The PDK used here is IHP SG13G2 with a modified .lib file: the timing, capacitance and power values were changed, while the .lef, .gds and wire RC files are unchanged. All results below are for the modified .lib, and differ from what the original PDK gives.

## src/rtl/fifo_arb_pkg.sv

```systemverilog
// Shared types and helpers for the packet-aware FIFO write-port arbiter.
package fifo_arb_pkg;

  typedef enum logic {
    IDLE   = 1'b0,
    LOCKED = 1'b1
  } arb_state_t;

  // Round-robin pointer advance: the source after idx, wrapping at n.
  function automatic int unsigned rr_next(input int unsigned idx, input int unsigned n);
    return (idx + 32'd1 >= n) ? 32'd0 : idx + 32'd1;
  endfunction

endpackage

```

## src/rtl/fifo_wr_arbiter_rr_pick.sv

```systemverilog
// Combinational round-robin picker: rotate requests so ptr sits at bit 0,
// take the lowest set bit, then rotate the offset back to a source index.
module rr_pick #(
  parameter int NUM_SRC = 4,
  parameter int IDX_W   = $clog2(NUM_SRC)
) (
  input  logic [NUM_SRC-1:0] req,
  input  logic [IDX_W-1:0]   ptr,
  output logic [NUM_SRC-1:0] gnt,
  output logic [IDX_W-1:0]   gnt_idx,
  output logic               any
);

  localparam logic [IDX_W:0] N_EXT = (IDX_W+1)'(NUM_SRC);

  logic [NUM_SRC-1:0] rot;
  logic [IDX_W:0]     j;
  logic [IDX_W-1:0]   off;
  logic [IDX_W:0]     sum;

  // Rotate the request vector so the source at ptr lands on bit 0.
  always_comb begin
    rot = '0;
    j   = '0;
    for (int i = 0; i < NUM_SRC; i++) begin
      j = (IDX_W+1)'(i) + {1'b0, ptr};
      if (j >= N_EXT) j = j - N_EXT;
      rot[i] = req[j[IDX_W-1:0]];
    end
  end

  // Fixed priority on the rotated vector: lowest set bit wins.
  always_comb begin
    off = '0;
    for (int i = NUM_SRC-1; i >= 0; i--) begin
      if (rot[i]) off = IDX_W'(i);
    end
  end

  assign any     = |req;
  assign sum     = {1'b0, off} + {1'b0, ptr};
  assign gnt_idx = (sum >= N_EXT) ? IDX_W'(sum - N_EXT) : sum[IDX_W-1:0];
  assign gnt     = any ? (NUM_SRC'(1) << gnt_idx) : '0;

endmodule

```

## src/rtl/fifo_wr_arbiter.sv

```systemverilog
// Packet-aware round-robin arbiter sharing one FIFO write port among
// NUM_SRC streaming sources. A source winning on a start-of-packet beat
// keeps the port until its end-of-packet beat is written.
//
//   state  | meaning
//   IDLE   | no owner; arbitrate among sop requests, accept no beats
//   LOCKED | owner in grant; its beats pass to the FIFO until eop accepted
module fifo_wr_arbiter
  import fifo_arb_pkg::*;
#(
  parameter int NUM_SRC = 4,
  parameter int WIDTH   = 32,
  parameter int IDX_W   = $clog2(NUM_SRC)
) (
  input  logic                     clk_i,
  input  logic                     rst_i,
  input  logic [NUM_SRC*WIDTH-1:0] src_data_i,
  input  logic [NUM_SRC-1:0]       src_valid_i,
  input  logic [NUM_SRC-1:0]       src_sop_i,
  input  logic [NUM_SRC-1:0]       src_eop_i,
  output logic [NUM_SRC-1:0]       src_ready_o,
  output logic [WIDTH-1:0]         fifo_data_o,
  output logic                     fifo_wr_o,
  input  logic                     fifo_full_i,
  output logic [NUM_SRC-1:0]       grant_o,
  output logic                     busy_o,
  output logic                     err_o
);

  arb_state_t         state, state_next;
  logic [NUM_SRC-1:0] grant, grant_next;
  logic [IDX_W-1:0]   gidx, gidx_next;
  logic [IDX_W-1:0]   rr_ptr, rr_ptr_next;
  logic               first_beat, first_next;
  logic               err, err_next;

  logic [NUM_SRC-1:0] req;
  logic [NUM_SRC-1:0] pick_gnt;
  logic [IDX_W-1:0]   pick_idx;
  logic               pick_any;
  logic               locked;
  logic               accept;

  assign req = src_valid_i & src_sop_i;

  rr_pick #(
    .NUM_SRC (NUM_SRC),
    .IDX_W   (IDX_W)
  ) u_rr_pick (
    .req     (req),
    .ptr     (rr_ptr),
    .gnt     (pick_gnt),
    .gnt_idx (pick_idx),
    .any     (pick_any)
  );

  assign locked = (state == LOCKED);
  // Full stalls the owner without dropping the lock; the source holds its beat.
  assign accept = locked & src_valid_i[gidx] & ~fifo_full_i;

  // grant is all-zero in IDLE, so masking it with !full gives the ready vector.
  assign src_ready_o = grant & {NUM_SRC{~fifo_full_i}};
  assign fifo_wr_o   = accept;
  assign fifo_data_o = locked ? src_data_i[int'(gidx)*WIDTH +: WIDTH] : '0;
  assign grant_o     = grant;
  assign busy_o      = locked;
  assign err_o       = err;

  // Next-state logic: arbitration in IDLE, packet tracking and error detection in LOCKED.
  always_comb begin
    state_next  = state;
    grant_next  = grant;
    gidx_next   = gidx;
    rr_ptr_next = rr_ptr;
    first_next  = first_beat;
    err_next    = 1'b0;
    case (state)
      IDLE: begin
        // A beat offered without sop while nobody owns the port is a protocol slip.
        err_next = |(src_valid_i & ~src_sop_i);
        if (pick_any) begin
          state_next = LOCKED;
          grant_next = pick_gnt;
          gidx_next  = pick_idx;
          first_next = 1'b1;
        end
      end
      LOCKED: begin
        if (accept) begin
          first_next = 1'b0;
          // A repeated sop is still written; it only raises the flag.
          err_next   = src_sop_i[gidx] & ~first_beat;
          if (src_eop_i[gidx]) begin
            state_next  = IDLE;
            grant_next  = '0;
            gidx_next   = '0;
            rr_ptr_next = IDX_W'(rr_next(32'(gidx), NUM_SRC));
          end
        end
      end
    endcase
  end

  // State register; reset drops any lock immediately.
  always_ff @(posedge clk_i or posedge rst_i) begin
    if (rst_i) begin
      state      <= IDLE;
      grant      <= '0;
      gidx       <= '0;
      rr_ptr     <= '0;
      first_beat <= 1'b0;
      err        <= 1'b0;
    end else begin
      state      <= state_next;
      grant      <= grant_next;
      gidx       <= gidx_next;
      rr_ptr     <= rr_ptr_next;
      first_beat <= first_next;
      err        <= err_next;
    end
  end

endmodule

```

## config.mk

```make
export PLATFORM = ihp-sg13g2
export DESIGN_NAME = fifo_wr_arbiter
export DESIGN_NICKNAME = d
export VERILOG_FILES = /design/src/rtl/fifo_arb_pkg.sv /design/src/rtl/fifo_wr_arbiter_rr_pick.sv /design/src/rtl/fifo_wr_arbiter.sv
export SDC_FILE = /design/constraint.sdc
export NUM_CORES = 1
export LEC_CHECK = 0
export BUFFER_PORTS_ARGS = -buffer_cell sg13g2_buf_2
export CORE_ASPECT_RATIO = 1.4
export CORE_MARGIN = 24
export CORE_UTILIZATION = 43
export DETAILED_ROUTE_END_ITERATION = 10
export LIB_FILES = /design/modified/sg13g2_stdcell_typ_1p20V_25C.lib
export PLACE_DENSITY = 0.88
export SYNTH_ARGS = -nofsm -noshare
export SYNTH_HDL_FRONTEND = slang
export SYNTH_SLANG_ARGS = --single-unit
```

## constraint.sdc

```tcl
create_clock -name clk_i -period 4.75 [get_ports clk_i]
set_input_delay 1.1875 -clock clk_i [delete_from_list [all_inputs] [get_ports clk_i]]
set_output_delay 1.1875 -clock clk_i [all_outputs]
set_load 0.05 [all_outputs]
```

## ihp-sg13g2_excerpts/config.mk

```make
# Excerpt of ihp-sg13g2/config.mk
# The design's config.mk overrides what is set with ?=.
export DONT_USE_CELLS += \
sg13g2_lgcp_1 \
sg13g2_sighold \
sg13g2_slgcp_1 \
sg13g2_dfrbp_2
export MIN_ROUTING_LAYER    ?= Metal2
export MAX_ROUTING_LAYER    ?= Metal5
```

## ihp-sg13g2_excerpts/tech.lef

```lef
# Excerpt of ihp-sg13g2/lef/sg13g2_tech.lef
LAYER Metal2
  TYPE ROUTING ;
  DIRECTION VERTICAL ;
  PITCH 0.48 ;
  WIDTH 0.20 ;
END Metal2
LAYER Metal3
  TYPE ROUTING ;
  DIRECTION HORIZONTAL ;
  PITCH 0.42 ;
  WIDTH 0.20 ;
END Metal3
LAYER Metal4
  TYPE ROUTING ;
  DIRECTION VERTICAL ;
  PITCH 0.48 ;
  WIDTH 0.20 ;
END Metal4
LAYER Metal5
  TYPE ROUTING ;
  DIRECTION HORIZONTAL ;
  PITCH 0.42 ;
  WIDTH 0.20 ;
END Metal5
# Excerpt of ihp-sg13g2/lef/sg13g2_stdcell.lef
SITE CoreSite
  CLASS CORE ;
  SIZE 0.48 BY 3.78 ;
END CoreSite
```

## ihp-sg13g2_excerpts/setRC.tcl

```tcl
# Excerpt of ihp-sg13g2/setRC.tcl
# Resistance in kohm and capacitance in pF, per um of wire. Final timing uses extracted values instead.
set_layer_rc -layer Metal2 -resistance 2.53519E-03 -capacitance 1.69121E-04
set_layer_rc -layer Metal3 -resistance 1.54329E-03 -capacitance 1.82832E-04
set_layer_rc -layer Metal4 -resistance 6.31424E-04 -capacitance 1.66454E-04
set_layer_rc -layer Metal5 -resistance 6.84051E-04 -capacitance 8.57431E-05
set_wire_rc -signal -resistance 2.07259E-03 -capacitance 1.73072E-04
set_wire_rc -clock -resistance 2.48603E-03 -capacitance 1.44812E-04
```

## ihp-sg13g2_excerpts/modified/cells.lib

```liberty
/* Modified .lib (not the original IHP SG13G2 values) */
/* Excerpt of the modified library that the flow read. Cells: for some kinds of gate, the type with
   the most instances after synthesis of run 1. It also covers part of the worst setup path after
   synthesis of run 1. Delay tables are given for some arcs of that path, cut to the rows and
   columns near its slews and loads. Further tables are examples, with their first few index points
   only. Other cells, attributes and tables are omitted. */
/* /design/modified/sg13g2_stdcell_typ_1p20V_25C.lib (modified) */
library (sg13g2_stdcell_typ_1p20V_25C) {
  delay_model : table_lookup;
  capacitive_load_unit (1,pf);
  leakage_power_unit : "1pW";
  time_unit : "1ns";
  voltage_unit : "1V";
  nom_voltage : 1.2;
  power_lut_template (POWER_7x7ds1) {
    variable_1 : input_transition_time;
    variable_2 : total_output_net_capacitance;
  }
  lu_table_template (TIMING_DELAY_7x7ds1) {
    variable_1 : input_net_transition;
    variable_2 : total_output_net_capacitance;
  }
  power_lut_template (passive_POWER_7x1ds1) {
    variable_1 : input_transition_time;
  }
  cell (sg13g2_a21oi_1) {
    area : 9.072;
    cell_leakage_power : 160.268;
    pin (Y) {
      direction : "output";
      function : "!((A1*A2)+B1)";
      max_capacitance : 0.3;
      timing () {
        related_pin : "A1";
        timing_sense : negative_unate;
        timing_type : combinational;
        cell_rise (TIMING_DELAY_7x7ds1) {
          index_1 ("0.0186, 0.0966");
          index_2 ("0.001, 0.0234, 0.039");
          values ( \
            "0.0722417, 0.275203, 0.413853", \
            "0.111878, 0.325189, 0.464493" \
          );
        }
      }
    }
    pin (A1) {
      direction : "input";
      capacitance : 0.00274267;
      rise_capacitance : 0.00271719;
      fall_capacitance : 0.00276815;
    }
    pin (A2) {
      direction : "input";
      capacitance : 0.00277504;
      rise_capacitance : 0.0028172;
      fall_capacitance : 0.00273288;
    }
    pin (B1) {
      direction : "input";
      capacitance : 0.00261924;
      rise_capacitance : 0.00268341;
      fall_capacitance : 0.00255509;
    }
  }
  cell (sg13g2_and2_1) {
    area : 9.072;
    cell_leakage_power : 94.9509;
    pin (X) {
      direction : "output";
      function : "(A*B)";
      max_capacitance : 0.3;
      timing () {
        related_pin : "A";
        timing_sense : positive_unate;
        timing_type : combinational;
        cell_rise (TIMING_DELAY_7x7ds1) {
          index_1 ("0.0186, 0.0966");
          index_2 ("0.001, 0.0234");
          values ( \
            "0.0967943, 0.19722", \
            "0.143791, 0.245638" \
          );
        }
      }
      internal_power () {
        related_pin : "B";
        rise_power (POWER_7x7ds1) {
          index_1 ("0.0186, 0.0966");
          index_2 ("0.001, 0.0234");
          values ( \
            "0.00524454, 0.00551466", \
            "0.00507908, 0.00532089" \
          );
        }
      }
    }
    pin (A) {
      direction : "input";
      capacitance : 0.00289852;
      rise_capacitance : 0.00290058;
      fall_capacitance : 0.00289644;
    }
    pin (B) {
      direction : "input";
      capacitance : 0.00289118;
      rise_capacitance : 0.00295203;
      fall_capacitance : 0.00283032;
    }
  }
  cell (sg13g2_buf_1) {
    area : 7.2576;
    cell_leakage_power : 80.5314;
    pin (X) {
      direction : "output";
      function : "A";
      max_capacitance : 0.3;
      timing () {
        related_pin : "A";
        timing_sense : positive_unate;
        timing_type : combinational;
        cell_rise (TIMING_DELAY_7x7ds1) {
          index_1 ("0.0186, 0.0966, 0.174");
          index_2 ("0.001, 0.0234, 0.039");
          values ( \
            "0.0596411, 0.138378, 0.190669", \
            "0.0995692, 0.179074, 0.23145", \
            "0.124546, 0.204935, 0.257212" \
          );
        }
      }
    }
    pin (A) {
      direction : "input";
      capacitance : 0.00210495;
      rise_capacitance : 0.00213224;
      fall_capacitance : 0.00207767;
    }
  }
  cell (sg13g2_dfrbpq_1) {
    area : 48.9888;
    cell_leakage_power : 459.464;
    pin (Q) {
      direction : "output";
      function : "IQ";
      max_capacitance : 0.3;
      timing () {
        related_pin : "CLK";
        timing_sense : non_unate;
        timing_type : rising_edge;
        cell_rise (TIMING_DELAY_7x7ds1) {
          index_1 ("0.0186, 0.0966, 0.174");
          index_2 ("0.001, 0.0234, 0.039");
          values ( \
            "0.167254, 0.237065, 0.283413", \
            "0.207455, 0.277881, 0.324353", \
            "0.234921, 0.305218, 0.351678" \
          );
        }
      }
    }
    pin (CLK) {
      direction : "input";
      capacitance : 0.00282507;
      rise_capacitance : 0.00302874;
      fall_capacitance : 0.00258746;
      internal_power () {
        rise_power (passive_POWER_7x1ds1) {
          index_1 ("0.0186, 0.0966");
          values ( \
            "0.00706995, 0.00682272" \
          );
        }
      }
    }
    pin (D) {
      direction : "input";
      capacitance : 0.00144801;
      rise_capacitance : 0.00143772;
      fall_capacitance : 0.00145831;
    }
    pin (RESET_B) {
      direction : "input";
      capacitance : 0.00518839;
      rise_capacitance : 0.00519852;
      fall_capacitance : 0.00517995;
    }
    ff (IQ,IQN) {
      clear : "RESET_B'";
      clocked_on : "CLK";
      next_state : "D";
    }
  }
  cell (sg13g2_inv_1) {
    area : 5.4432;
    cell_leakage_power : 63.6332;
    pin (Y) {
      direction : "output";
      function : "!(A)";
      max_capacitance : 0.3;
      timing () {
        related_pin : "A";
        timing_sense : negative_unate;
        timing_type : combinational;
        cell_rise (TIMING_DELAY_7x7ds1) {
          index_1 ("0.0186, 0.0966, 0.174");
          index_2 ("0.001, 0.0234");
          values ( \
            "0.0292019, 0.120554", \
            "0.0565634, 0.180878", \
            "0.0702322, 0.228663" \
          );
        }
      }
    }
    pin (A) {
      direction : "input";
      capacitance : 0.00266673;
      rise_capacitance : 0.00271486;
      fall_capacitance : 0.00261861;
    }
  }
  cell (sg13g2_mux2_1) {
    area : 18.144;
    pin (X) {
      direction : "output";
      function : "(!S*A0)+(S*A1)";
      max_capacitance : 0.3;
      timing () {
        related_pin : "A0";
        timing_sense : positive_unate;
        timing_type : combinational;
        cell_rise (TIMING_DELAY_7x7ds1) {
          index_1 ("0.0186, 0.0966");
          index_2 ("0.001, 0.0234");
          values ( \
            "0.110423, 0.209128", \
            "0.16006, 0.25923" \
          );
        }
      }
    }
    pin (A0) {
      direction : "input";
      capacitance : 0.00283616;
      rise_capacitance : 0.00287947;
      fall_capacitance : 0.00279284;
    }
    pin (A1) {
      direction : "input";
      capacitance : 0.0029423;
      rise_capacitance : 0.00298544;
      fall_capacitance : 0.00289917;
    }
    pin (S) {
      direction : "input";
      capacitance : 0.00515132;
      rise_capacitance : 0.00519852;
      fall_capacitance : 0.00510411;
    }
  }
  cell (sg13g2_mux4_1) {
    area : 38.1024;
    cell_leakage_power : 334.782;
    pin (X) {
      direction : "output";
      function : "(A0*(!S0*!S1))+(A1*(S0*!S1))+(A2*(!S0*S1))+(A3*(S0*S1))";
      max_capacitance : 0.3;
      internal_power () {
        related_pin : "S1";
        rise_power (POWER_7x7ds1) {
          index_1 ("0.0186, 0.0966");
          index_2 ("0.001, 0.0234, 0.039");
          values ( \
            "0.00765956, 0.00796774, 0.00801481", \
            "0.00796177, 0.00833504, 0.00835955" \
          );
        }
      }
    }
    pin (A0) {
      direction : "input";
      capacitance : 0.00283805;
      rise_capacitance : 0.0028824;
      fall_capacitance : 0.0027937;
    }
    pin (A1) {
      direction : "input";
      capacitance : 0.00281493;
      rise_capacitance : 0.00285656;
      fall_capacitance : 0.00277332;
    }
    pin (A2) {
      direction : "input";
      capacitance : 0.00283667;
      rise_capacitance : 0.00287926;
      fall_capacitance : 0.00279409;
    }
    pin (A3) {
      direction : "input";
      capacitance : 0.00289967;
      rise_capacitance : 0.00294106;
      fall_capacitance : 0.00285826;
    }
    pin (S0) {
      direction : "input";
      capacitance : 0.00841376;
      rise_capacitance : 0.0100273;
      fall_capacitance : 0.00680024;
    }
    pin (S1) {
      direction : "input";
      capacitance : 0.00511841;
      rise_capacitance : 0.00517477;
      fall_capacitance : 0.00506206;
    }
  }
  cell (sg13g2_nand3_1) {
    area : 9.072;
    cell_leakage_power : 62.7731;
    pin (Y) {
      direction : "output";
      function : "!(A*B*C)";
      max_capacitance : 0.3;
      timing () {
        related_pin : "A";
        timing_sense : negative_unate;
        timing_type : combinational;
        cell_rise (TIMING_DELAY_7x7ds1) {
          index_1 ("0.0186, 0.0966, 0.174");
          index_2 ("0.001, 0.0234, 0.039");
          values ( \
            "0.0338166, 0.117991, 0.175066", \
            "0.0650683, 0.174726, 0.233636", \
            "0.0805761, 0.21981, 0.285509" \
          );
        }
      }
    }
    pin (A) {
      direction : "input";
      capacitance : 0.00264939;
      rise_capacitance : 0.00268248;
      fall_capacitance : 0.0026163;
    }
    pin (B) {
      direction : "input";
      capacitance : 0.00276873;
      rise_capacitance : 0.00286572;
      fall_capacitance : 0.00267174;
    }
    pin (C) {
      direction : "input";
      capacitance : 0.00274084;
      rise_capacitance : 0.00285223;
      fall_capacitance : 0.00262944;
    }
  }
  cell (sg13g2_nor2b_1) {
    area : 9.072;
    cell_leakage_power : 93.7858;
    pin (Y) {
      direction : "output";
      function : "!(A+!B_N)";
      max_capacitance : 0.3;
      timing () {
        related_pin : "A";
        timing_sense : negative_unate;
        timing_type : combinational;
        cell_fall (TIMING_DELAY_7x7ds1) {
          index_1 ("0.0186, 0.0966, 0.174");
          index_2 ("0.001, 0.0234, 0.039");
          values ( \
            "0.02427, 0.0818209, 0.120114", \
            "0.0478179, 0.132965, 0.174584", \
            "0.0604742, 0.171107, 0.219972" \
          );
        }
      }
    }
    pin (A) {
      direction : "input";
      capacitance : 0.00283578;
      rise_capacitance : 0.00290746;
      fall_capacitance : 0.00276409;
    }
    pin (B_N) {
      direction : "input";
      capacitance : 0.00219795;
      rise_capacitance : 0.00222725;
      fall_capacitance : 0.00216867;
    }
  }
  cell (sg13g2_nor4_2) {
    area : 21.7728;
    pin (Y) {
      direction : "output";
      function : "!(A+B+C+D)";
      max_capacitance : 0.6;
      timing () {
        related_pin : "C";
        timing_sense : negative_unate;
        timing_type : combinational;
        cell_rise (TIMING_DELAY_7x7ds1) {
          index_1 ("0.0186, 0.0966");
          index_2 ("0.0468, 0.078, 0.1296");
          values ( \
            "0.406822, 0.611552, 0.949555", \
            "0.435818, 0.641168, 0.980383" \
          );
        }
      }
    }
    pin (A) {
      direction : "input";
      capacitance : 0.00558611;
      rise_capacitance : 0.00552158;
      fall_capacitance : 0.00565064;
    }
    pin (B) {
      direction : "input";
      capacitance : 0.00554565;
      rise_capacitance : 0.00552882;
      fall_capacitance : 0.00556246;
    }
    pin (C) {
      direction : "input";
      capacitance : 0.0055019;
      rise_capacitance : 0.00552915;
      fall_capacitance : 0.00547465;
    }
    pin (D) {
      direction : "input";
      capacitance : 0.00536795;
      rise_capacitance : 0.00554712;
      fall_capacitance : 0.00518878;
    }
  }
  cell (sg13g2_o21ai_1) {
    area : 9.072;
    cell_leakage_power : 163.366;
    pin (Y) {
      direction : "output";
      function : "!((A1+A2)*B1)";
      max_capacitance : 0.3;
      timing () {
        related_pin : "A1";
        timing_sense : negative_unate;
        timing_type : combinational;
        cell_rise (TIMING_DELAY_7x7ds1) {
          index_1 ("0.0186, 0.0966, 0.174");
          index_2 ("0.001, 0.0234");
          values ( \
            "0.0715204, 0.239281", \
            "0.102023, 0.273954", \
            "0.121856, 0.303629" \
          );
        }
      }
    }
    pin (A1) {
      direction : "input";
      capacitance : 0.00293325;
      rise_capacitance : 0.00301384;
      fall_capacitance : 0.00285266;
    }
    pin (A2) {
      direction : "input";
      capacitance : 0.00290632;
      rise_capacitance : 0.00306896;
      fall_capacitance : 0.00274368;
    }
    pin (B1) {
      direction : "input";
      capacitance : 0.00279238;
      rise_capacitance : 0.00287067;
      fall_capacitance : 0.00271409;
    }
  }
  cell (sg13g2_or2_1) {
    area : 9.072;
    cell_leakage_power : 96.5118;
    pin (X) {
      direction : "output";
      function : "(A+B)";
      max_capacitance : 0.3;
      timing () {
        related_pin : "A";
        timing_sense : positive_unate;
        timing_type : combinational;
        cell_rise (TIMING_DELAY_7x7ds1) {
          index_1 ("0.0186, 0.0966, 0.174");
          index_2 ("0.001, 0.0234, 0.039");
          values ( \
            "0.060876, 0.132128, 0.179036", \
            "0.101013, 0.17283, 0.219795", \
            "0.126897, 0.199653, 0.246574" \
          );
        }
      }
    }
    pin (A) {
      direction : "input";
      capacitance : 0.00241938;
      rise_capacitance : 0.00241011;
      fall_capacitance : 0.00242863;
    }
    pin (B) {
      direction : "input";
      capacitance : 0.00225118;
      rise_capacitance : 0.00230198;
      fall_capacitance : 0.00220036;
    }
  }
  cell (sg13g2_xor2_1) {
    area : 14.5152;
    cell_leakage_power : 153.398;
    pin (X) {
      direction : "output";
      function : "(A^B)";
      max_capacitance : 0.3;
      timing () {
        related_pin : "A";
        timing_sense : non_unate;
        timing_type : combinational;
        cell_rise (TIMING_DELAY_7x7ds1) {
          index_1 ("0.0186, 0.0966");
          index_2 ("0.001, 0.0234");
          values ( \
            "0.096311, 0.312694", \
            "0.143237, 0.366978" \
          );
        }
      }
    }
    pin (A) {
      direction : "input";
      capacitance : 0.0074114;
      rise_capacitance : 0.00749961;
      fall_capacitance : 0.00732318;
    }
    pin (B) {
      direction : "input";
      capacitance : 0.00662494;
      rise_capacitance : 0.00672963;
      fall_capacitance : 0.00652024;
    }
  }
}
```

The following results are with the modified .lib, not the original.
# ---- Use of the excerpt's cells after synthesis of run 1
# cell n total_area_um2
set synth_cell_usage {}
lappend synth_cell_usage {mux4_1 34 1295.5}
lappend synth_cell_usage {and2_1 34 308.4}
lappend synth_cell_usage {dfrbpq_1 11 538.9}
lappend synth_cell_usage {nand3_1 11 99.8}
lappend synth_cell_usage {nor2b_1 9 81.6}
lappend synth_cell_usage {a21oi_1 8 72.6}
lappend synth_cell_usage {buf_1 8 58.1}
lappend synth_cell_usage {o21ai_1 6 54.4}
lappend synth_cell_usage {inv_1 5 27.2}
lappend synth_cell_usage {mux2_1 3 54.4}
lappend synth_cell_usage {nor4_2 1 21.8}
lappend synth_cell_usage {xor2_1 1 14.5}
lappend synth_cell_usage {or2_1 1 9.1}
lappend synth_cell_usage {{other types (12)} 35 393.6}
lappend synth_cell_usage {total 167 3029.9}

# ---- Slew, load and delay along the worst setup path after synthesis of run 1
# Ideal clock, no wire load.
dict set report synth_launch {
  path_kind {input port to output port}
  input_arrival_ns 1.1875
}
# cell pins edge_in_out in_slew_ns fanout load_pF arc_delay_ns
set synth_arcs {}
lappend synth_arcs {mux2_1 A0->X rise->rise 0.0000 1 0.0029 0.1070}
lappend synth_arcs {nor2b_1 A->Y rise->fall 0.0436 1 0.0055 0.0451}
lappend synth_arcs {nor4_2 C->Y fall->rise 0.0354 4 0.0612 0.5074}
dict set report synth_path_end {
  arrival_time_ns 1.8470
  required_time_ns 3.5625
  path_slack_ns 1.7156
}

The following results are with the modified .lib, not the original.
==> results of run 1 <==
-- critical path, cell delays in order --
cell	delay (ns)
buf_2	0.11
mux2_1	0.17
nor2_1	0.06
nor4_2	0.24
buf_2	0.27
-- registers in the layout (all words and copies together), names as in the netlist --
register,cells
busy_o,1
grant_o,4
gidx,2
err_o,1
first_beat,1
rr_ptr,2
-- synth_stat cells, drive strengths merged --
cell type  number  share of area
nor4            2          0.011
inv             5         0.0090
or2             1         0.0030
xor2            1         0.0048
buf            14          0.058
mux4           34           0.43
nor2            2         0.0048
nand2b          5          0.015
and2           34           0.10
nor2b           9          0.027
mux2            3          0.018
a21o            3          0.013
a22oi           3          0.011
a221oi          2         0.0096
dfrbpq         11           0.18
a21oi           8          0.024
nand3          11          0.033
nand2          11          0.028
o21ai           6          0.018
nor3            1         0.0030
nand3b          1         0.0042
-- power breakdown --
part / internal (mW) / switching, mW / total (mW)
logic: 0.380 / 0.534 / 0.914
clock network: 0.0194 / 0.0182 / 0.0376
registers: 0.116 / 0.0259 / 0.142
-- area by class of cell --
type / count / share of cell area
clock buffer: 3 / 0.00923
clock inverter: 1 / 0.00115
inverter: 5 / 0.00577
multi-input combinational: 137 / 0.485
sequential: 11 / 0.114
timing repair buffer: 204 / 0.385
-- logic make-up (layout without fill, tap and decap cells) --
family | Yosys count | count (layout)
AO/OA/AOI/OAI | 22 | 22
flip-flops | 11 | 11
buffers and inverters | 19 | 213
multiplexers | 37 | 37
XOR/XNOR | 1 | 1
AND/OR/NAND/NOR | 77 | 77
-- layout by cell type (no fill, tap or decap), types with 3 or more instances in the layout --
| cell | instances |
|---|---|
| nand3_1 | 11 |
| a21oi_1 | 8 |
| buf_4 | 3 |
| a22oi_1 | 3 |
| nand2b_1 | 5 |
| nand2_1 | 10 |
| nor2b_1 | 9 |
| buf_2 | 185 |
| mux4_1 | 34 |
| dfrbpq_1 | 11 |
| a21o_1 | 3 |
| o21ai_1 | 6 |
| inv_1 | 6 |
| and2_1 | 34 |
| mux2_1 | 3 |
| buf_1 | 19 |
-- worst min-delay path by stage --
stage / end / slack (ns) / cells past startpoint
2_1_floorplan: first_beat / 0.32 / 2
4_1_cts: grant_o[2] / 0.34 / 2
3_3_place_gp: grant_o[2] / 0.32 / 2
6_report: grant_o[2] / 0.33 / 2
5_1_grt: grant_o[2] / 0.36 / 2
3_5_place_dp: grant_o[2] / 0.32 / 2
-- layer usage --
layer	GRT usage	up-vias
Metal2	0.261	985
Metal5	0	-
Metal4	0	2
Metal3	0.140	69
Metal1	-	1068
-- stage by stage --
stage / cells / hold WS [ns]
floorplan: 167 / 0.316
CTS: 361 / 0.338
detailed placement: 357 / 0.323
finish: 361 / 0.331
global route: 361 / 0.356
global placement: 357 / 0.320
==> impl_metrics.yaml, run 1 <==
finish:
  drive_above_1_share: 0.526
  seq_area_um2: 539
  synthToLayoutAreaGrowth_pct: 55.7
  final_util: 0.708
  nets: 505
  multiInputGateArea_um2: 2290
  antenna_cells: 0
  stdcell_area_um2: 4720
  fillCellCount: 320
clock_tree:
  cts_tree: "done"
  cts_buffers: 3
  cts_root_buffer: "buf_4"
  cts_buffer_depth: 2
  cts_resized: 0
  clock_latency_ns: 0.20
  cts.clk_slew.worst_paths_ns: 0.05
  htreeDepth: 1
  cts_sinks: 11
  cts_setup_buffers: 0
  postCtsHoldBufs: 0
die:
  io_pins: 186
  rows: 25
  fp.dieH_um: 147
  nWellTaps: 0
  dieArea_um2: 17500
  die_w_um: 119
  core_um2: 6670
  start_util: 0.454
route:
  drt-metal2-wl_mm: 7.32
  firstDrtPassIters: 4
  drtAntennaViolNets: 0
  top_layer: "Metal5"
  postRouteWirelength_mm: 13.0
  post_drt_wl_per_cell_um: 35.9
  route.metal4.wl_um: 292
  drc: 0
  num_vias: 2124
  wl_metal3_mm: 5.35
  viasPerCell: 5.88
  drtIter0Drc: 172
yosys:
  yosys.area_share.simple: 0.230
  synth-seq-cells: 11
  syn_nets: 310
  synth_cell_types: 25
  mappedNetlistArea_um2: 3030
  ys.warnings.count: 1
  synth_xor_area_frac: 0.00479
  synth_compound_area_frac: 0.0748
  synth_cells: 167
  synth_comb_area_leader: "multiplexers"
  synth_mux_area_frac: 0.446
  ys_seq_area_frac: 0.178
  syn_area_per_cell_um2: 18.1
timing:
  worst_pin_slew_ns: 0.469
  period_share: 0.678
  hold_viol_final: 0
  setup_viol: 0
  maxSlewViolCount: 0
  relSlewSlack: 0.813
  drv_fanout: 0
  max_freq_mhz: 311
  finClkSkew_ns: 0.00244
  setup_ws_ns: 1.53
  rsz0062_at_grt: "no"
  setup_tns_ns: 0
  fin_crit_ns: 3.22
worst_setup_path:
  cp_data_arrival_time_ns: 2.03
  cp_max_fo: 7
  r2r_setup_slack_ns: 2.92
  reg2reg_to: "grant_o[3]"
  crit_required_ns: 3.56
  worst-setup-path-type: "in2out"
  reg2reg_depth: 8
  cp-end-kind: "output pin"
  cp-endpoint: "fifo_wr_o"
  worstReg2RegStart: "gidx[1]"
  critPathLaunch: "src_valid_i[2]"
  critPathLaunchType: "input pin"
pwr:
  p_total_mw: 1.09
  cellLeakagePower_nw: 138
  power_density_nw_per_um2: 232
  peakVddDrop_v: 0.00215
grt:
  grt_use_total: 0.0969
  antenna_found_initial: 0
  grt_max_degree: 9
  grt_pass1_wl_mm: 17.8
  grt_pass1_vias: 2181
  grt_overflow_total: 0
job:
  maxCapViolCount: 0
placement:
  gp_congestion: 0.626
  pre_cts_ws_ns: 1.54
  dpl_cell_area_um2: 4670
  dp_hpwl_mm: 11.8
  portBuffers: 185
min_path:
  worstHoldStart: "grant_o[2]"
  worst_hold_path_type: "reg2reg"
outcome:
  outcome: "finished, final reports clean"
Power figures use the tool's default switching activity.
==> inputs of run 2 (changes only) <==
--- a/config.mk
+++ b/config.mk
@@ -5,13 +5,14 @@
 export SDC_FILE = /design/constraint.sdc
 export NUM_CORES = 1
 export LEC_CHECK = 0
+export ABC_AREA = 1
 export BUFFER_PORTS_ARGS = -buffer_cell sg13g2_buf_2
 export CORE_ASPECT_RATIO = 1.4
 export CORE_MARGIN = 24
-export CORE_UTILIZATION = 43
+export CORE_UTILIZATION = 39
 export DETAILED_ROUTE_END_ITERATION = 10
 export LIB_FILES = /design/modified/sg13g2_stdcell_typ_1p20V_25C.lib
-export PLACE_DENSITY = 0.88
+export PLACE_DENSITY = 0.79
 export SYNTH_ARGS = -nofsm -noshare
 export SYNTH_HDL_FRONTEND = slang
 export SYNTH_SLANG_ARGS = --single-unit
==> constraint.sdc (replaced) <==
create_clock -name clk_i -period 2.7 [get_ports clk_i]
set_input_delay 0.675 -clock clk_i [delete_from_list [all_inputs] [get_ports clk_i]]
set_output_delay 0.675 -clock clk_i [all_outputs]
set_load 0.05 [all_outputs]
The following results are with the modified .lib, not the original.
==> impl_metrics.yaml, run 2 <==
yosys:
  mappedNetlistArea_um2: 3610
  yosys-top-cells-count: "a21oi_1, nor2_1, o21ai_1, inv_1, mux2_1"
  yosys.area.top_type: "a21oi_1"
  ys.warnings.count: 1
  yosys.area_share.simple: 0.224
  synth_comb_area_leader: "compound AO/OA/AOI/OAI gates"
  synth_cells: 347
  synth_mux_area_frac: 0.161
  synth_cell_types: 25
  synth_xor_area_frac: 0.00402
  synth-seq-cells: 11
  synthTopCellsByArea: "a21oi_1, mux2_1, dfrbpq_1"
  synth_top_area_frac: 0.176
  synth.most_common_cell: "a21oi_1"
  synth_compound_area_frac: 0.314
  syn_area_per_cell_um2: 10.4
  synth_ff_type: "dfrbpq_1"
  ys_seq_area_frac: 0.149
  syn_nets: 490
die:
  core_um2: 8890
  die_w_um: 129
  nWellTaps: 0
  rows: 29
  start_util: 0.406
  dieArea_um2: 20900
  fp.dieH_um: 162
  io_pins: 186
timing:
  period_share: 0.863
  finClkSkew_ns: 0.00146
  relSlewSlack: 0.879
  maxSlewViolCount: 0
  rsz0062_at_grt: "no"
  worst_pin_slew_ns: 0.303
  hold_viol_final: 0
  drv_fanout: 0
  setup_viol: 0
  holdWs_ns: 0.358
  fin_crit_ns: 2.33
  max_freq_mhz: 429
  setup_tns_ns: 0
  setup_ws_ns: 0.370
min_path:
  hold_path_depth: 2
  worst_hold_path_type: "reg2reg"
route:
  num_vias: 2883
  drc: 0
  viasPerCell: 5.23
  drt-metal2-wl_mm: 7.55
  drtIter0Drc: 231
  wl_metal3_mm: 6.44
  drtAntennaViolNets: 0
  post_drt_wl_per_cell_um: 26.1
  route.metal4.wl_um: 412
  firstDrtPassIters: 4
  postRouteWirelength_mm: 14.4
worst_setup_path:
  crit_required_ns: 2.03
  critPathLaunchType: "flip-flop"
  reg2reg_depth: 10
  worst-setup-path-type: "reg2out"
  cp_max_fo: 8
  cp_data_arrival_time_ns: 1.65
  cp-end-kind: "output pin"
finish:
  seq_area_um2: 539
  multiInputGateArea_um2: 2540
  antenna_cells: 0
  final_cell_mix: "buf_2, a21oi_1, nor2_1"
  nets: 695
  final_common_cell: "buf_2"
  final_util: 0.606
  fillCellCount: 556
  largest_reg_flops: 4
  synthToLayoutAreaGrowth_pct: 49.2
  drive_above_1_share: 0.359
  stdcell_area_um2: 5390
clock_tree:
  cts.clk_slew.worst_paths_ns: 0.05
  cts_buffers: 3
  htreeDepth: 1
  cts_sinks: 11
  cts_resized: 0
  cts_tree: "done"
  cts_setup_buffers: 0
  cts_root_buffer: "buf_4"
  cts_buffer_depth: 2
  clock_latency_ns: 0.20
  postCtsHoldBufs: 0
placement:
  portBuffers: 185
  dpl_cell_area_um2: 5340
  pre_cts_ws_ns: 0.547
  gp_congestion: 0.649
  dp_hpwl_mm: 13.0
grt:
  grt_pass1_vias: 2992
  grt_overflow_total: 0
  grt_max_degree: 9
  grt_use_total: 0.0914
  antenna_found_initial: 0
  grt_pass1_wl_mm: 20.9
pwr:
  power_density_nw_per_um2: 374
  cellLeakagePower_nw: 222
  peakVddDrop_v: 0.00245
outcome:
  outcome: "finished, final reports clean"
job:
  maxCapViolCount: 0
[run 2: cell count changes in the layout (fill, tap and decap cells not counted), moves of 19 or more]
cell     change
mux2_1      +29
o21ai_1     +42
and2_1      -34
a21oi_1     +62
mux4_1      -34
inv_1       +42
nor2_1      +61
buf_1       +19
[run 2: worst max-delay path, stage by stage (launching register included)]
cell and delay, ns:
dfrbpq_1 0.27, buf_1 0.20, buf_1 0.17, buf_1 0.20, o21ai_1 0.11, a21oi_1 0.13
a21oi_1 0.09, nor2_1 0.08, buf_2 0.20
[run 2: final timing paths]
path	from	to	slack (ns)
setup / recovery	gidx[0]	fifo_data_o[5]	0.37
hold / removal	first_beat	first_beat	0.36
setup reg to reg	gidx[0]	grant_o[1]	0.87
hold reg to reg	first_beat	first_beat	0.36
max in group asynchronous	rst_i	gidx[1]	1.52
min in group asynchronous	rst_i	grant_o[3]	0.80
[run 2: cell families after synthesis]
group | count (synthesis)
and+or+nand+nor | 105
AOI/OAI and AO/OA | 123
muxes | 32
buffers and inverters | 75
DFF | 11
xor gates and xnor gates | 1
[run 2: power breakdown]
part	internal, mW	switching [mW]
Clock	0.0342	0.0356
Sequential	0.197	0.0392
Combinational	0.539	1.17
Total	0.770	1.25
[run 2: through the flow]
step | power (mW) | std cells
after floorplan | 1.50 | 347
after global placement | 1.92 | 547
after detailed placement | 1.95 | 547
after CTS | 2.02 | 551
after global routing | 2.18 | 551
final | 2.02 | 551
[run 2: final cells by class]
type                       count  share of cell area
multi-input combinational    261               0.471
clock inverter                 1             0.00101
inverter                      52              0.0576
clock buffer                   3             0.00808
timing repair buffer         223               0.363
sequential                    11               0.100
[run 2: metal layers]
| metal | global-route usage | up-vias | part of all wire |
|---|---|---|---|
| Metal2 | 0.223 | 1264 | 0.52 |
| Metal1 | - | 1557 | - |
| Metal3 | 0.149 | 62 | 0.45 |
| Metal5 | 0 | - | 0 |
| Metal4 | 0 | 0 | 0.029 |
==> inputs of run 3 (changes only) <==
==> constraint.sdc (replaced) <==
create_clock -name clk_i -period 2.7 [get_ports clk_i]
set_input_delay 0.675 -clock clk_i [delete_from_list [all_inputs] [get_ports clk_i]]
set_output_delay 0.675 -clock clk_i [all_outputs]
set_load 0.01 [all_outputs]
The following results are with the modified .lib, not the original.
==> impl_metrics.yaml, run 3 (synthesized netlist as in run 2, its figures left out) <==
timing:
  setup_viol: 0
  rsz0062_at_grt: "no"
  fin_crit_ns: 2.29
  setup_tns_ns: 0
  period_share: 0.847
  relSlewSlack: 0.880
  maxSlewViolCount: 0
  worst_pin_slew_ns: 0.300
  finClkSkew_ns: 0.00370
  max_freq_mhz: 437
  hold_viol_final: 0
  drv_fanout: 0
  holdWs_ns: 0.347
die:
  io_pins: 186
  nWellTaps: 0
  fp.dieH_um: 162
  die_w_um: 129
  dieArea_um2: 20900
  start_util: 0.406
  core_um2: 8890
  rows: 29
grt:
  grt_max_degree: 9
  grt_pass1_wl_mm: 20.4
  grt_overflow_total: 0
  grt_pass1_vias: 2945
  antenna_found_initial: 0
  grt_use_total: 0.0895
route:
  viasPerCell: 5.38
  wl_metal3_mm: 6.42
  drtIter0Drc: 195
  drt-metal2-wl_mm: 7.38
  post_drt_wl_per_cell_um: 25.8
  firstDrtPassIters: 4
  route.metal4.wl_um: 378
  num_vias: 2951
  drtAntennaViolNets: 0
  postRouteWirelength_mm: 14.2
  drc: 0
clock_tree:
  cts_setup_buffers: 0
  cts_buffers: 3
  cts_sinks: 11
  postCtsHoldBufs: 0
  cts_buffer_depth: 2
  clock_latency_ns: 0.21
  htreeDepth: 1
  cts_root_buffer: "buf_4"
  cts.clk_slew.worst_paths_ns: 0.05
  cts_resized: 0
  cts_tree: "done"
finish:
  finalNonFillerCells: 549
  largest_reg_flops: 4
  drive_above_1_share: 0.364
  final_common_cell: "buf_2"
  final_cell_mix: "buf_2, a21oi_1, nor2_1"
  synthToLayoutAreaGrowth_pct: 48.9
  antenna_cells: 0
  nets: 693
pwr:
  peakVddDrop_v: 0.00269
  power_density_nw_per_um2: 290
  cellLeakagePower_nw: 226
placement:
  dp.cells: 545
  portBuffers: 185
  dp_hpwl_mm: 12.6
  gp_congestion: 0.629
worst_setup_path:
  worst-setup-path-type: "reg2out"
  cp-end-kind: "output pin"
  critPathLaunchType: "flip-flop"
  cp_data_arrival_time_ns: 1.61
  crit_required_ns: 2.03
  cp_max_fo: 8
outcome:
  outcome: "finished, final reports clean"
min_path:
  worst_hold_path_type: "reg2reg"
job:
  maxCapViolCount: 0
-- run 3: worst paths after layout --
check | startpoint | endpoint | slack (ns) | cells past startpoint
max | gidx[0] | fifo_data_o[14] | 0.41 | 7
min | first_beat | first_beat | 0.35 | 2
max reg2reg | gidx[0] | gidx[1] | 0.97 | 10
min reg2reg | first_beat | first_beat | 0.35 | 2
max in group asynchronous | rst_i | err_o | 1.52 | 3
min in group asynchronous | rst_i | grant_o[2] | 0.79 | 2
-- run 3: area by class of cell --
class | instances | area [um^2]
clock buffer | 3 | 43.5
clock inverter | 1 | 5.44
fill | 544 | 3510
inverter | 52 | 310
multi-input combinational | 261 | 2540
sequential | 11 | 539
timing repair buffer | 221 | 1940
-- run 3: critical path, stage by stage (launching register included) --
cell	delay [ns]
dfrbpq_1	0.28
buf_2	0.19
buf_1	0.14
buf_1	0.21
mux2_1	0.29
a21oi_1	0.12
nor2_1	0.06
buf_2	0.11
-- run 3: report_power, final --
part           internal, mW  total, mW  switching (mW)
sequential            0.197      0.239          0.0419
combinational         0.530       1.25           0.723
clock                0.0342     0.0690          0.0347
total                 0.761       1.56           0.800
-- run 3: layer usage --
layer   GRT usage  part of all wire  vias to the layer above
Metal1          -                 -                     1556
Metal2      0.219              0.52                     1308
Metal3      0.146              0.45                       87
Metal4          0             0.027                        0
Metal5          0                 0                        -
-- run 3: stage by stage --
stage          area (um^2)  setup WS [ns]  utilization  total power [mW]
2_1_floorplan         3610          0.819            -              1.05
3_3_place_gp          5330          0.613        0.599              1.47
3_5_place_dp          5330          0.599        0.599              1.49
4_1_cts               5380          0.416        0.605              1.57
5_1_grt               5380          0.259        0.605              1.72
6_report              5380          0.414        0.605              1.56
